$ cat config.mk
export PLATFORM = ihp-sg13g2
export DESIGN_NAME = tile_hash_gen
export DESIGN_NICKNAME = d
export VERILOG_FILES = /design/src/rtl/tile_hash_gen_pkg.sv /design/src/rtl/tile_hash_gen_fifo.sv /design/src/rtl/tile_hash_gen.sv
export SDC_FILE = /design/constraint.sdc
export NUM_CORES = 1
export LEC_CHECK = 0
export BUFFER_PORTS_ARGS = -buffer_cell sg13g2_buf_2
export CAP_MARGIN = 20
export CORE_MARGIN = 20
export CORE_UTILIZATION = 63
export CTS_CLUSTER_DIAMETER = 40
export DETAILED_ROUTE_END_ITERATION = 12
export GPL_TIMING_DRIVEN = 1
export PLACE_DENSITY_LB_ADDON = 0.08
export SYNTH_ARGS = -nofsm -noshare
export SYNTH_HDL_FRONTEND = slang
export SYNTH_SLANG_ARGS = --single-unit
$ cat constraint.sdc
create_clock -name clk -period 3.7 [get_ports clk]
set_input_delay 0.37 -clock clk [delete_from_list [all_inputs] [get_ports clk]]
set_output_delay 0.37 -clock clk [all_outputs]
set_load 0.03 [all_outputs]
$ cat src/rtl/tile_hash_gen_pkg.sv
// tile_hash_pkg: shared types and helpers for the tile hash generator.
//   FNV_OFFSET / FNV_PRIME : 32-bit FNV-1a constants
//   fnv1a_step()           : one FNV-1a byte step (multiply as shift-adds)
//   hash_entry_t           : {hash, tile_index, is_text} queued per tile
package tile_hash_pkg;

   localparam logic [31:0] FNV_OFFSET = 32'h811C9DC5;
   localparam logic [31:0] FNV_PRIME  = 32'h01000193;

   typedef logic [8:0]  tile_idx_t;
   typedef logic [31:0] hash_t;

   typedef struct packed {
      hash_t     hash;
      tile_idx_t tile_index;
      logic      is_text;
   } hash_entry_t;

   typedef enum logic {IDLE, ACCUM} hg_state_t;

   // FNV_PRIME = 2^24 + 2^8 + 2^7 + 2^4 + 2^1 + 2^0, so the multiply
   // collapses to six shifted terms summed mod 2^32.
   function automatic hash_t fnv1a_step(input hash_t h, input logic [7:0] b);
      hash_t x;
      x = h ^ {24'd0, b};
      return x + (x << 1) + (x << 4) + (x << 7) + (x << 8) + (x << 24);
   endfunction

endpackage

$ cat src/rtl/tile_hash_gen_fifo.sv
// hash_out_fifo: synchronous FIFO of hash_entry_t.
//   clk, rst_n   : clock, synchronous active-low reset (contents cleared)
//   push_i/data  : enqueue request; accepted when not full or when popping
//   pop_i        : dequeue request; ignored when empty
//   head_o       : current head entry
//   full_o/empty_o
module hash_out_fifo
   import tile_hash_pkg::*;
#(
   parameter int DEPTH = 4
) (
   input  logic        clk,
   input  logic        rst_n,
   input  logic        push_i,
   input  hash_entry_t push_data_i,
   input  logic        pop_i,
   output hash_entry_t head_o,
   output logic        full_o,
   output logic        empty_o
);

   localparam int AW = $clog2(DEPTH);

   hash_entry_t     mem_q [DEPTH];
   logic [AW-1:0]   wr_ptr_q, rd_ptr_q;
   logic [AW:0]     cnt_q;
   logic            do_push, do_pop;

   assign empty_o = (cnt_q == '0);
   assign full_o  = (cnt_q == (AW+1)'(DEPTH));
   assign do_pop  = pop_i & ~empty_o;
   // A pop in the same cycle frees the slot the push lands in.
   assign do_push = push_i & (~full_o | do_pop);
   assign head_o  = mem_q[rd_ptr_q];

   always_ff @(posedge clk) begin
      if (!rst_n) begin
         wr_ptr_q <= '0;
         rd_ptr_q <= '0;
         cnt_q    <= '0;
         for (int i = 0; i < DEPTH; i++) mem_q[i] <= '0;
      end else begin
         if (do_push) begin
            mem_q[wr_ptr_q] <= push_data_i;
            wr_ptr_q        <= wr_ptr_q + 1'b1;   // power-of-two depth wraps
         end
         if (do_pop) rd_ptr_q <= rd_ptr_q + 1'b1;
         cnt_q <= cnt_q + (AW+1)'(do_push) - (AW+1)'(do_pop);
      end
   end

endmodule

$ cat src/rtl/tile_hash_gen.sv
// tile_hash_gen: FNV-1a 32-bit hash per tile of the snooper byte stream,
// queued as {hash, tile index, text flag} for the translation lookup.
//   in_valid/in_data/in_last : byte stream, no backpressure
//   in_tile_index/in_is_text : tile tags, sampled on the last byte
//   cfg_enable               : 0 ignores input and aborts any partial tile
//   cfg_text_only            : drop hashes of non-text tiles
//   out_valid/out_ready/out_*: FIFO head handshake
//   busy                     : a tile is partially accumulated
//   stat_overflow/stat_drop_count : sticky loss flag, saturating loss count
// Optional build macro TILE_HASH_LEN_CHECK_EN: tiles whose length is not
// TILE_BYTES are discarded and flagged on stat_len_err.
module tile_hash_gen
   import tile_hash_pkg::*;
#(
   parameter int OUT_DEPTH  = 4,
   parameter int TILE_BYTES = 16
) (
   input  logic        clk,
   input  logic        rst_n,
   input  logic        in_valid,
   input  logic [7:0]  in_data,
   input  logic        in_last,
   input  logic [8:0]  in_tile_index,
   input  logic        in_is_text,
   input  logic        cfg_enable,
   input  logic        cfg_text_only,
   output logic        out_valid,
   input  logic        out_ready,
   output logic [31:0] out_hash,
   output logic [8:0]  out_tile_index,
   output logic        out_is_text,
   output logic        busy,
   output logic        stat_overflow,
   output logic [15:0] stat_drop_count
`ifdef TILE_HASH_LEN_CHECK_EN
  ,output logic        stat_len_err
`endif
);

   // Byte counter saturates at 31, so the length check needs TILE_BYTES <= 30.
   if (OUT_DEPTH < 2 || (OUT_DEPTH & (OUT_DEPTH - 1)) != 0) begin : g_bad_depth
      $error("OUT_DEPTH must be a power of two >= 2");
   end
   if (TILE_BYTES < 1 || TILE_BYTES > 30) begin : g_bad_len
      $error("TILE_BYTES must be in 1..30");
   end

   hg_state_t   state_q;
   hash_t       acc_q, h_next;
   logic        accept, complete, len_bad, push, pop;
   logic        fifo_full, fifo_empty;
   logic [15:0] drop_d;
   hash_entry_t push_entry, head;

   assign accept   = in_valid & cfg_enable;
   assign complete = accept & in_last;
   // Accumulator is always re-seeded on return to IDLE, so it already holds
   // the offset basis for the first byte of a tile.
   assign h_next   = fnv1a_step(acc_q, in_data);
   assign busy     = (state_q == ACCUM);

`ifdef TILE_HASH_LEN_CHECK_EN
   logic [4:0] cnt_q, cnt_inc;
   logic       len_err_q;

   assign cnt_inc = (cnt_q == 5'd31) ? cnt_q : cnt_q + 5'd1;
   assign len_bad = (cnt_inc != 5'(TILE_BYTES));
   assign stat_len_err = len_err_q;

   always_ff @(posedge clk) begin
      if (!rst_n) begin
         cnt_q     <= '0;
         len_err_q <= 1'b0;
      end else begin
         if (!cfg_enable || complete) cnt_q <= '0;
         else if (accept)             cnt_q <= cnt_inc;
         // Flag both a short/long completed tile and an overrun still in flight.
         if (complete && len_bad) len_err_q <= 1'b1;
         if (accept && !in_last && cnt_inc > 5'(TILE_BYTES)) len_err_q <= 1'b1;
      end
   end
`else
   assign len_bad = 1'b0;
`endif

   // FSM: any state returns to IDLE on the last byte or on disable.
   always_ff @(posedge clk) begin
      if (!rst_n) begin
         state_q <= IDLE;
         acc_q   <= FNV_OFFSET;
      end else if (!cfg_enable || complete) begin
         state_q <= IDLE;
         acc_q   <= FNV_OFFSET;
      end else if (accept) begin
         state_q <= ACCUM;
         acc_q   <= h_next;
      end
   end

   assign push = complete & ~(cfg_text_only & ~in_is_text) & ~len_bad;
   assign pop  = out_valid & out_ready;
   assign push_entry = '{hash: h_next, tile_index: in_tile_index, is_text: in_is_text};

   hash_out_fifo #(.DEPTH(OUT_DEPTH)) u_fifo (
      .clk         (clk),
      .rst_n       (rst_n),
      .push_i      (push),
      .push_data_i (push_entry),
      .pop_i       (pop),
      .head_o      (head),
      .full_o      (fifo_full),
      .empty_o     (fifo_empty)
   );

   assign out_valid      = ~fifo_empty;
   assign out_hash       = head.hash;
   assign out_tile_index = head.tile_index;
   assign out_is_text    = head.is_text;

   assign drop_d = (stat_drop_count == 16'hFFFF) ? stat_drop_count : stat_drop_count + 16'd1;

   always_ff @(posedge clk) begin
      if (!rst_n) begin
         stat_overflow   <= 1'b0;
         stat_drop_count <= '0;
      end else if (push && fifo_full && !pop) begin
         stat_overflow   <= 1'b1;
         stat_drop_count <= drop_d;
      end
   end

endmodule

==> impl_metrics.env, run 1 <==
export IMPL_yosys_area_share_simple_pct=20.1
export IMPL_power_leakage_nw=958
export IMPL_timing_final_crit_share_pct=88.1
export IMPL_htreeDepth=3
export IMPL_drc=0
export IMPL_area_growth_pct=15.4
export IMPL_cts_root_buffer="buf_8"
export IMPL_crit_arrival_ps=3430
export IMPL_tns_ps=0
export IMPL_seq_area_frac_synth_pct=38.4
export IMPL_final_area_um2=33400
export IMPL_cts_tree="done"
export IMPL_powerDensity_nw_per_um2=318
export IMPL_nets=2280
export IMPL_holdCritPathClass="primary input to flop"
export IMPL_min_period_ps=3260
export IMPL_ant_nets=0
export IMPL_finalNonFillerCells=2290
export IMPL_yosysTopAreaCellShare_pct=38.4
export IMPL_start_util_pct=63.9
export IMPL_wl_metal4_um=3670
export IMPL_yosysTopAreaCell="dfrbpq_1"
export IMPL_endpoint_kind="flop"
export IMPL_wl_metal3_um=25600
export IMPL_cts_sinks=227
export IMPL_rows=56
export IMPL_ys_types=37
export IMPL_fin_skew_ps=21.6
export IMPL_hold_viol=0
export IMPL_gp_congestion=0.496
export IMPL_core_area_um2=45300
export IMPL_irDropWorstVdd_mv=5.97
export IMPL_r2r_start="acc_q[3]"
export IMPL_status="completed"
export IMPL_dr_first_iter_drc_count=912
export IMPL_port_buffers=85
export IMPL_cts_hold_buffers=0
export IMPL_synth_comb_area_leader="simple AND/OR/NAND/NOR gates"
export IMPL_hpwl_um=46600
export IMPL_holdPathStages=3
export IMPL_wirelength_metal2_um=30900
export IMPL_die_h_um=254
export IMPL_p_switching_w=0.00351
export IMPL_syn_area_um2=29000
export IMPL_synthMuxAreaShare_pct=7.03
export IMPL_clkPwrFrac_pct=30.5
export IMPL_hold_end="u_fifo.mem_q[1][4]"
export IMPL_die_area_um2=64700
export IMPL_totalWireLength_um=60200
export IMPL_grt_pass1_wl_um=93400
export IMPL_max_freq_mhz=307
export IMPL_register_area_um2=11100
export IMPL_cp_max_fo=8
export IMPL_post_cts_setup_buffers=0
export IMPL_n_tap_cell=0
export IMPL_fp_dieW_um=254
export IMPL_setup_violations=0
export IMPL_drv_fanout=0
export IMPL_synthXorXnorAreaFrac_pct=12.0
export IMPL_p_sw_share_pct=33.1
export IMPL_start_kind="flop"
export IMPL_r2r_cells=18
export IMPL_min_from="in_tile_index[3]"
export IMPL_placed_area_um2=30600
export IMPL_track_usage_pct=12.0
export IMPL_finalPower_w=0.0106
export IMPL_ys_top_cells_by_area="dfrbpq_1, xnor2_1, o21ai_1"
export IMPL_layout_common_cells="nand2_1, o21ai_1, dfrbpq_1, tiehi, xnor2_1"
export IMPL_antenna_found_initial=0
export IMPL_slew_headroom_pct=76.9
export IMPL_grt_overflow=0
export IMPL_multi_input_area_um2=15600
export IMPL_synthFlopType="dfrbpq_1"
export IMPL_cts_inserted_buffers=52
export IMPL_clk_pin_slew_worst_paths_ps=20
export IMPL_tightest_slew_ps=579
export IMPL_clk_path_buf_depth=3
export IMPL_cts_resized=0
export IMPL_syn_avg_cell_area_um2=15.0
export IMPL_ys_warn_count=1
export IMPL_final_common_cell="nand2_1"
export IMPL_first_pass_iters=5
export IMPL_worstPathRequired_ps=3880
export IMPL_grt_pass1_vias=13900
export IMPL_p_seq_share_pct=33.3
export IMPL_r2r_slack_ps=440
export IMPL_vias=14200
export IMPL_p_comb_share_pct=36.2
export IMPL_n_fill_cell=2048
export IMPL_diodes=0
export IMPL_grt_setup_unrepaired="no"
export IMPL_r2r_end="u_fifo.mem_q[1][40]"
export IMPL_dp_cells=2201
export IMPL_p_int_w=0.00711
export IMPL_vias_per_cell=6.22
export IMPL_synthCells=1935
export IMPL_grt_max_degree=9
export IMPL_wl_per_cell_um=26.3
export IMPL_maxCapViolations=0
export IMPL_synth_compound_area_share_pct=14.6
export IMPL_path_class="flop to flop"
export IMPL_ys_ff_latch=227
export IMPL_utilization_pct=73.8
export IMPL_layout_drive_gt1_share_pct=7.95
export IMPL_maxSlewViolCount=0
export IMPL_clk_latency_ps=330
export IMPL_ioPinCount=86
cell usage after synthesis, drive strengths merged, types with 2 or more instances:
cell type and number:
nand3b 14, nor2b 33, and2 50, and4 2
a22oi 60, a21oi 94, and3 11, nand2b 28
nand4 9, or2 29, a221oi 20, xnor2 178
or3 7, or4 3, dfrbpq 227, nor2 128
buf 195, nor4 9, inv 80, a21o 23
nand2 259, mux2 24, xor2 61, nand3 79
o21ai 234, nor3 35, mux4 42
metal layers:
metal   global-route usage (%)  vias to the layer above  share of wire (%)
Metal2                    30.7                     6535                 51
Metal4                   0.516                        3                6.1
Metal3                    18.3                      520                 42
Metal1                       -                     7184                  -
Metal5                       0                        -             0.0083
metrics by stage:
stage / hold slack (ps) / setup WS, ps
2_1_floorplan: 262 / 901
3_3_place_gp: 271 / 293
3_5_place_dp: 276 / 226
4_1_cts: 214 / 445
5_1_grt: 220 / 138
6_report: 250 / 441
power by group through the flow:
stage                     Sequential [W]  Combinational (W)  Clock, W
final                            0.00354            0.00384   0.00324
after floorplan                  0.00352            0.00302         0
after global routing             0.00355            0.00422   0.00335
after detailed placement         0.00357            0.00380         0
after global placement           0.00356            0.00370         0
after CTS                        0.00354            0.00382   0.00324
cell type report:
| cell class | instances | share of cell area, % |
|---|---|---|
| Tie cell | 227 | 4.93 |
| Multi-Input combinational cell | 1432 | 46.5 |
| Timing Repair Buffer | 235 | 5.58 |
| Clock buffer | 66 | 7.85 |
| Sequential cell | 227 | 33.3 |
| Inverter | 80 | 1.31 |
| Clock inverter | 23 | 0.510 |
flip-flops by register name, indices dropped and copies added, names as in the netlist, named ones only:
| register | count |
|---|---|
| busy | 1 |
| u_fifo.wr_ptr_q | 2 |
| u_fifo.cnt_q | 3 |
| u_fifo.rd_ptr_q | 2 |
| stat_drop_count | 16 |
| u_fifo.mem_q | 168 |
| acc_q | 32 |
| stat_overflow | 1 |
logic make-up after synthesis:
family	after synthesis
and+or+nand+nor	696
DFF	227
other	1
xor gates and xnor gates	239
AOI/OAI and AO/OA	431
muxes	66
buffers and inverters	275
critical path, stage by stage (launching register included):
cell and delay [ps]:
dfrbpq_1 230, xnor2_1 350, buf_1 240, xnor2_1 190
nor2_1 100, mux2_1 130, a22oi_1 170, xnor2_1 140
or2_1 150, a21oi_1 80, nand4_1 190, nand4_1 110
a21oi_2 110, o21ai_1 290, a21oi_1 140, a22oi_1 120
a21oi_2 60, xnor2_1 190, o21ai_1 140
worst max path at each step:
stage	startpoint	to	slack, ps
final	acc_q[3]	u_fifo.mem_q[1][40]	440
after global routing	acc_q[3]	acc_q[31]	140
after detailed placement	in_data[3]	acc_q[31]	230
after floorplan	in_data[3]	acc_q[31]	900
after CTS	acc_q[3]	acc_q[31]	450
after global placement	in_data[3]	acc_q[31]	290
No activity file was read; power rests on OpenSTA's default activity.
==> run 2: changes to the inputs <==
==> constraint.sdc (replaced) <==
create_clock -name clk -period 3.7 [get_ports clk]
set_input_delay 0.925 -clock clk [delete_from_list [all_inputs] [get_ports clk]]
set_output_delay 0.925 -clock clk [all_outputs]
set_load 0.03 [all_outputs]
==> run 2 against run 1 <==
  * Cell count rose by 2.5%
  * Sequential power barely moved
  * Setup slack got worse by 210 ps
  * Critical endpoint is now u_fifo.mem_q[0][37]
  * Largest power group unchanged
  * Highest routed layer is now Metal4
==> impl_metrics.env, run 2 (synthesis gave the netlist of run 1 again) <==
export IMPL_port_buffers=85
export IMPL_grt_pass1_vias=14000
export IMPL_r2r_start="acc_q[9]"
export IMPL_wl_per_cell_um=25.8
export IMPL_fin_skew_ps=13.1
export IMPL_ioPinCount=86
export IMPL_timing_final_crit_share_pct=93.8
export IMPL_hpwl_um=47000
export IMPL_cts_inserted_buffers=53
export IMPL_hold_end="u_fifo.mem_q[3][22]"
export IMPL_layout_drive_gt1_share_pct=7.93
export IMPL_top_regs="u_fifo.mem_q (168), acc_q (32), stat_drop_count (16)"
export IMPL_power_leakage_nw=937
export IMPL_vias_per_cell=6.13
export IMPL_gp_congestion=0.492
export IMPL_worstPathRequired_ps=3880
export IMPL_ant_nets=0
export IMPL_r2r_end="u_fifo.mem_q[0][37]"
export IMPL_rows=56
export IMPL_final_area_um2=33900
export IMPL_diodes=0
export IMPL_clk_path_buf_depth=3
export IMPL_totalWireLength_um=60600
export IMPL_grt_max_degree=9
export IMPL_area_growth_pct=17.1
export IMPL_first_pass_iters=5
export IMPL_min_from="u_fifo.mem_q[3][22]"
export IMPL_track_usage_pct=12.1
export IMPL_maxSlewViolCount=0
export IMPL_tns_ps=0
export IMPL_tightest_slew_ps=560
export IMPL_drc=0
export IMPL_cts_root_buffer="buf_8"
export IMPL_status="completed"
export IMPL_final_common_cell="nand2_1"
export IMPL_placed_area_um2=31000
export IMPL_n_tap_cell=0
export IMPL_layout_common_cells="nand2_1, o21ai_1, dfrbpq_1, tiehi, buf_1"
export IMPL_top_register="u_fifo.mem_q"
export IMPL_setup_violations=0
export IMPL_fp_dieW_um=254
export IMPL_cts_sinks=227
export IMPL_r2r_cells=20
export IMPL_vias=14400
export IMPL_grt_pass1_wl_um=94100
export IMPL_r2r_slack_ps=490
export IMPL_path_class="primary input to flop"
export IMPL_cts_hold_buffers=0
export IMPL_largest_reg_flops=168
export IMPL_crit_arrival_ps=3650
export IMPL_drv_fanout=0
export IMPL_clk_pin_slew_worst_paths_ps=30
export IMPL_max_freq_mhz=288
export IMPL_holdCritPathClass="flop to flop"
export IMPL_die_area_um2=64700
export IMPL_cp_max_fo=7
export IMPL_clk_latency_ps=330
export IMPL_endpoint_kind="flop"
export IMPL_cts_tree="done"
export IMPL_holdPathStages=2
export IMPL_grt_setup_unrepaired="no"
export IMPL_min_period_ps=3470
export IMPL_die_h_um=254
export IMPL_antenna_found_initial=0
export IMPL_start_kind="primary input"
export IMPL_core_area_um2=45300
export IMPL_start_util_pct=63.9
export IMPL_powerDensity_nw_per_um2=323
export IMPL_hold_viol=0
export IMPL_dr_first_iter_drc_count=878
export IMPL_slew_headroom_pct=77.7
export IMPL_maxCapViolations=0
export IMPL_nets=2337
export IMPL_grt_overflow=0
export IMPL_htreeDepth=3
export IMPL_irDropWorstVdd_mv=16.1
==> run 2: per-layer routing <==
| layer | GRT usage, % | vias to the layer above | routed length (um) |
|---|---|---|---|
| Metal1 | - | 7311 | - |
| Metal2 | 31.2 | 6586 | 32000 |
| Metal3 | 18.4 | 491 | 25800 |
| Metal4 | 0.0939 | 0 | 2870 |
| Metal5 | 0 | - | 0 |
==> run 2: worst max-delay path by stage <==
stage,from,endpoint,cells after the start
final,in_data[3],u_fifo.mem_q[0][37],21
after global placement,in_data[1],u_fifo.mem_q[2][37],19
after floorplan,in_data[3],acc_q[31],21
after global routing,in_data[3],u_fifo.mem_q[2][37],21
after CTS,in_data[1],u_fifo.mem_q[0][40],18
after detailed placement,in_data[1],acc_q[28],18
==> run 2: power by group <==
group	total, W	switching, W	internal [W]
clock	0.00331	0.000975	0.00234
sequential	0.00354	0.0000701	0.00347
combinational	0.00410	0.00258	0.00152
==> run 2: per-stage QoR <==
| step | util (%) | total power [W] | worst slack (ps) | cells | hold WS, ps |
|---|---|---|---|---|---|
| 2_1_floorplan | - | 0.00654 | 346 | 2161 | 262 |
| 3_3_place_gp | 68.4 | 0.00744 | 12.9 | 2252 | 271 |
| 3_5_place_dp | 68.4 | 0.00756 | -124 | 2252 | 276 |
| 4_1_cts | 74.8 | 0.0109 | 220 | 2342 | 282 |
| 5_1_grt | 74.9 | 0.0115 | 4.45 | 2347 | 292 |
| 6_report | 74.9 | 0.0110 | 229 | 2347 | 281 |
==> run 2: worst max-delay path, stage by stage <==
cell	delay, ps
buf_2	80
xnor2_1	150
buf_1	200
buf_1	140
nand3b_1	130
a221oi_1	180
nor3_1	90
xnor2_1	140
xnor2_1	160
or2_1	140
nor2_2	40
a22oi_1	100
nand4_1	230
a21oi_2	140
buf_1	120
a21oi_1	80
o21ai_1	110
nand2b_1	110
xnor2_1	150
buf_1	130
o21ai_1	110
==> run 2: cell type report <==
class	instances	area, um2
Multi-Input combinational cell	1432	15600
Fill cell	1991	11400
Sequential cell	227	11100
Clock buffer	67	2690
Timing Repair Buffer	291	2290
Tie cell	227	1650
Inverter	80	439
Clock inverter	23	174
==> run 2: repair_timing <==
action | CTS | global route
gates resized for setup | 0 | 0
setup buffers | 0 | 5
setup endpoints to repair | 0 | 18
==> run 3: changes to the inputs <==
--- a/config.mk
+++ b/config.mk
@@ -7,8 +7,11 @@
 export LEC_CHECK = 0
 export BUFFER_PORTS_ARGS = -buffer_cell sg13g2_buf_2
 export CAP_MARGIN = 20
+export CELL_PAD_IN_SITES_DETAIL_PLACEMENT = 1
+export CELL_PAD_IN_SITES_GLOBAL_PLACEMENT = 1
 export CORE_MARGIN = 20
-export CORE_UTILIZATION = 63
+export CORE_UTILIZATION = 51
+export CTS_BUF_LIST = sg13g2_buf_2 sg13g2_buf_4 sg13g2_buf_8
 export CTS_CLUSTER_DIAMETER = 40
 export DETAILED_ROUTE_END_ITERATION = 12
 export GPL_TIMING_DRIVEN = 1
==> run 3 against run 2 <==
  * Count of clock-buffer cells in the layout is 10 higher
  * Critical path type unchanged
  * Combinational power grew 2%
  * Sequential cell count is the same
  * Sequential power about the same
  * Total power is 7.0% lower
  * Critical endpoint is now u_fifo.mem_q[0][40]
  * Worst hold slack improved by 2.1 ps
  * First-iteration DRC count shrank 29%
  * Core utilization shrank 15 points
  * Critical path depth unchanged
==> impl_metrics.env, run 3 (synthesis gave the netlist of run 1 again) <==
export IMPL_worstPathRequired_ps=3870
export IMPL_slowest_delay_ps=210
export IMPL_dr_first_iter_drc_count=621
export IMPL_cts_sinks=227
export IMPL_totalWireLength_um=67900
export IMPL_min_from="u_fifo.mem_q[2][22]"
export IMPL_diodes=0
export IMPL_top_register="u_fifo.mem_q"
export IMPL_crit_slowest_cell="a221oi_1"
export IMPL_track_usage_pct=11.4
export IMPL_clk_pin_slew_worst_paths_ps=30
export IMPL_wl_metal4_um=2010
export IMPL_maxSlewViolCount=0
export IMPL_cts_tree="done"
export IMPL_timing_final_crit_share_pct=93.7
export IMPL_setup_violations=0
export IMPL_clk_latency_ps=300
export IMPL_path_class="primary input to flop"
export IMPL_cp_num_buf_inv=4
export IMPL_final_area_um2=33300
export IMPL_hpwl_um=54200
export IMPL_n_tap_cell=0
export IMPL_cp_cell_sequence="buf_2, xor2_1, buf_2, buf_2, nor2_1, a21oi_1, xnor2_1, a221oi_1, nand3_1, nand3b_1, nand3b_1, nand4_1, nand4_1, a21oi_2, o21ai_1, buf_2, a21oi_1, a22oi_1, a21oi_2, xnor2_1, o21ai_1"
export IMPL_cpMostUsedCell="buf_2"
export IMPL_hold_viol=0
export IMPL_powerDensity_nw_per_um2=306
export IMPL_final_common_cell="nand2_1"
export IMPL_wl_per_cell_um=28.6
export IMPL_port_buffers=85
export IMPL_status="completed"
export IMPL_die_h_um=278
export IMPL_fp_dieW_um=278
export IMPL_die_area_um2=77500
export IMPL_grt_max_degree=9
export IMPL_placed_area_um2=31200
export IMPL_layout_drive_gt1_share_pct=9.06
export IMPL_irDropWorstVdd_mv=8.00
export IMPL_wirelength_metal2_um=37500
export IMPL_holdCritPathClass="flop to flop"
export IMPL_max_freq_mhz=288
export IMPL_ant_nets=0
export IMPL_drc=0
export IMPL_layout_common_cells="nand2_1, o21ai_1, dfrbpq_1, tiehi, buf_1"
export IMPL_antenna_found_initial=0
export IMPL_area_growth_pct=14.8
export IMPL_nets=2354
export IMPL_utilization_pct=59.6
export IMPL_setup_slack_ps=233
export IMPL_grt_overflow=0
export IMPL_maxCapViolations=0
export IMPL_grt_pass1_wl_um=105000
export IMPL_grt_setup_unrepaired="no"
export IMPL_cts_inserted_buffers=61
export IMPL_finalPower_w=0.0102
export IMPL_first_pass_iters=5
export IMPL_vias_per_cell=6.03
export IMPL_fin_skew_ps=13.8
export IMPL_vias=14300
export IMPL_endpoint_kind="flop"
export IMPL_fin_hold_ws_ps=283
export IMPL_cts_root_buffer="buf_8"
export IMPL_top_regs="u_fifo.mem_q (168), acc_q (32), stat_drop_count (16)"
export IMPL_htreeDepth=3
export IMPL_start_kind="primary input"
export IMPL_power_leakage_nw=1330
export IMPL_rows=62
export IMPL_clk_path_buf_depth=3
export IMPL_wl_metal3_um=28400
export IMPL_slew_headroom_pct=80.3
export IMPL_startpoint="in_data[5]"
export IMPL_r2r_start="acc_q[12]"
export IMPL_start_util_pct=51.9
export IMPL_grt_pass1_vias=14900
export IMPL_gp_congestion=0.485
export IMPL_largest_reg_flops=168
export IMPL_core_area_um2=55800
export IMPL_cp_max_fo=8
export IMPL_pre_cts_ws_ps=-65.9
export IMPL_ioPinCount=86
export IMPL_tightest_slew_ps=494
export IMPL_crit_arrival_ps=3640
export IMPL_min_period_ps=3470
export IMPL_crit_family="compound AO/OA/AOI/OAI gates"
export IMPL_cts_resized=0
export IMPL_drv_fanout=0
## run 3: timing repair
item                       4_1_cts  5_1_grt
setup endpoints to repair        0        2
hold buffers                     0        0
setup buffers                    0        1
## run 3: report_power, final
group          switching, W  internal [W]
logic               0.00263       0.00154
clock network      0.000891       0.00158
registers         0.0000720       0.00347
total               0.00359       0.00659
## run 3: final timing paths
| path | end | slack (ps) | cells after the start |
|---|---|---|---|
| hold / removal | u_fifo.mem_q[2][22] | 280 | 2 |
| setup / recovery | u_fifo.mem_q[0][40] | 230 | 21 |
| setup reg to reg | u_fifo.mem_q[2][38] | 400 | 21 |
| hold reg to reg | u_fifo.mem_q[2][22] | 280 | 2 |
## run 3: worst reg2reg max path, stage by stage, from the launching register on
cell and delay (ps):
dfrbpq_1 220, buf_1 210, buf_1 160, nor2b_1 50
a22oi_1 140, xor2_1 180, a21o_1 140, a21oi_1 60
nor3_1 420, or2_1 190, and2_1 130, nand3_1 170
nor4_2 190, a21oi_2 100, o21ai_1 100, buf_2 130
a21o_1 120, a21o_1 110, nand2_2 50, xnor2_1 90
buf_2 110, o21ai_1 110
## run 3: per-layer routing
metal	part of all wire, %	track usage [%]	vias to the layer above
Metal1	-	-	7356
Metal4	3.0	0.178	0
Metal2	55	29.5	6691
Metal3	42	17.3	279
Metal5	0	0	-
## run 3: area by class of cell
type / instances / area (um2)
Timing Repair Buffer: 300 / 2400
Sequential cell: 227 / 11100
Clock inverter: 31 / 285
Clock buffer: 77 / 1820
Tie cell: 227 / 1650
Multi-Input combinational cell: 1432 / 15600
Inverter: 80 / 439
Fill cell: 3868 / 22500
## run 3: through the flow
stage	instances	setup TNS [ps]
6_report	2374	0
5_1_grt	2374	0
4_1_cts	2373	0
3_5_place_dp	2265	-675
3_3_place_gp	2265	0
2_1_floorplan	2161	0
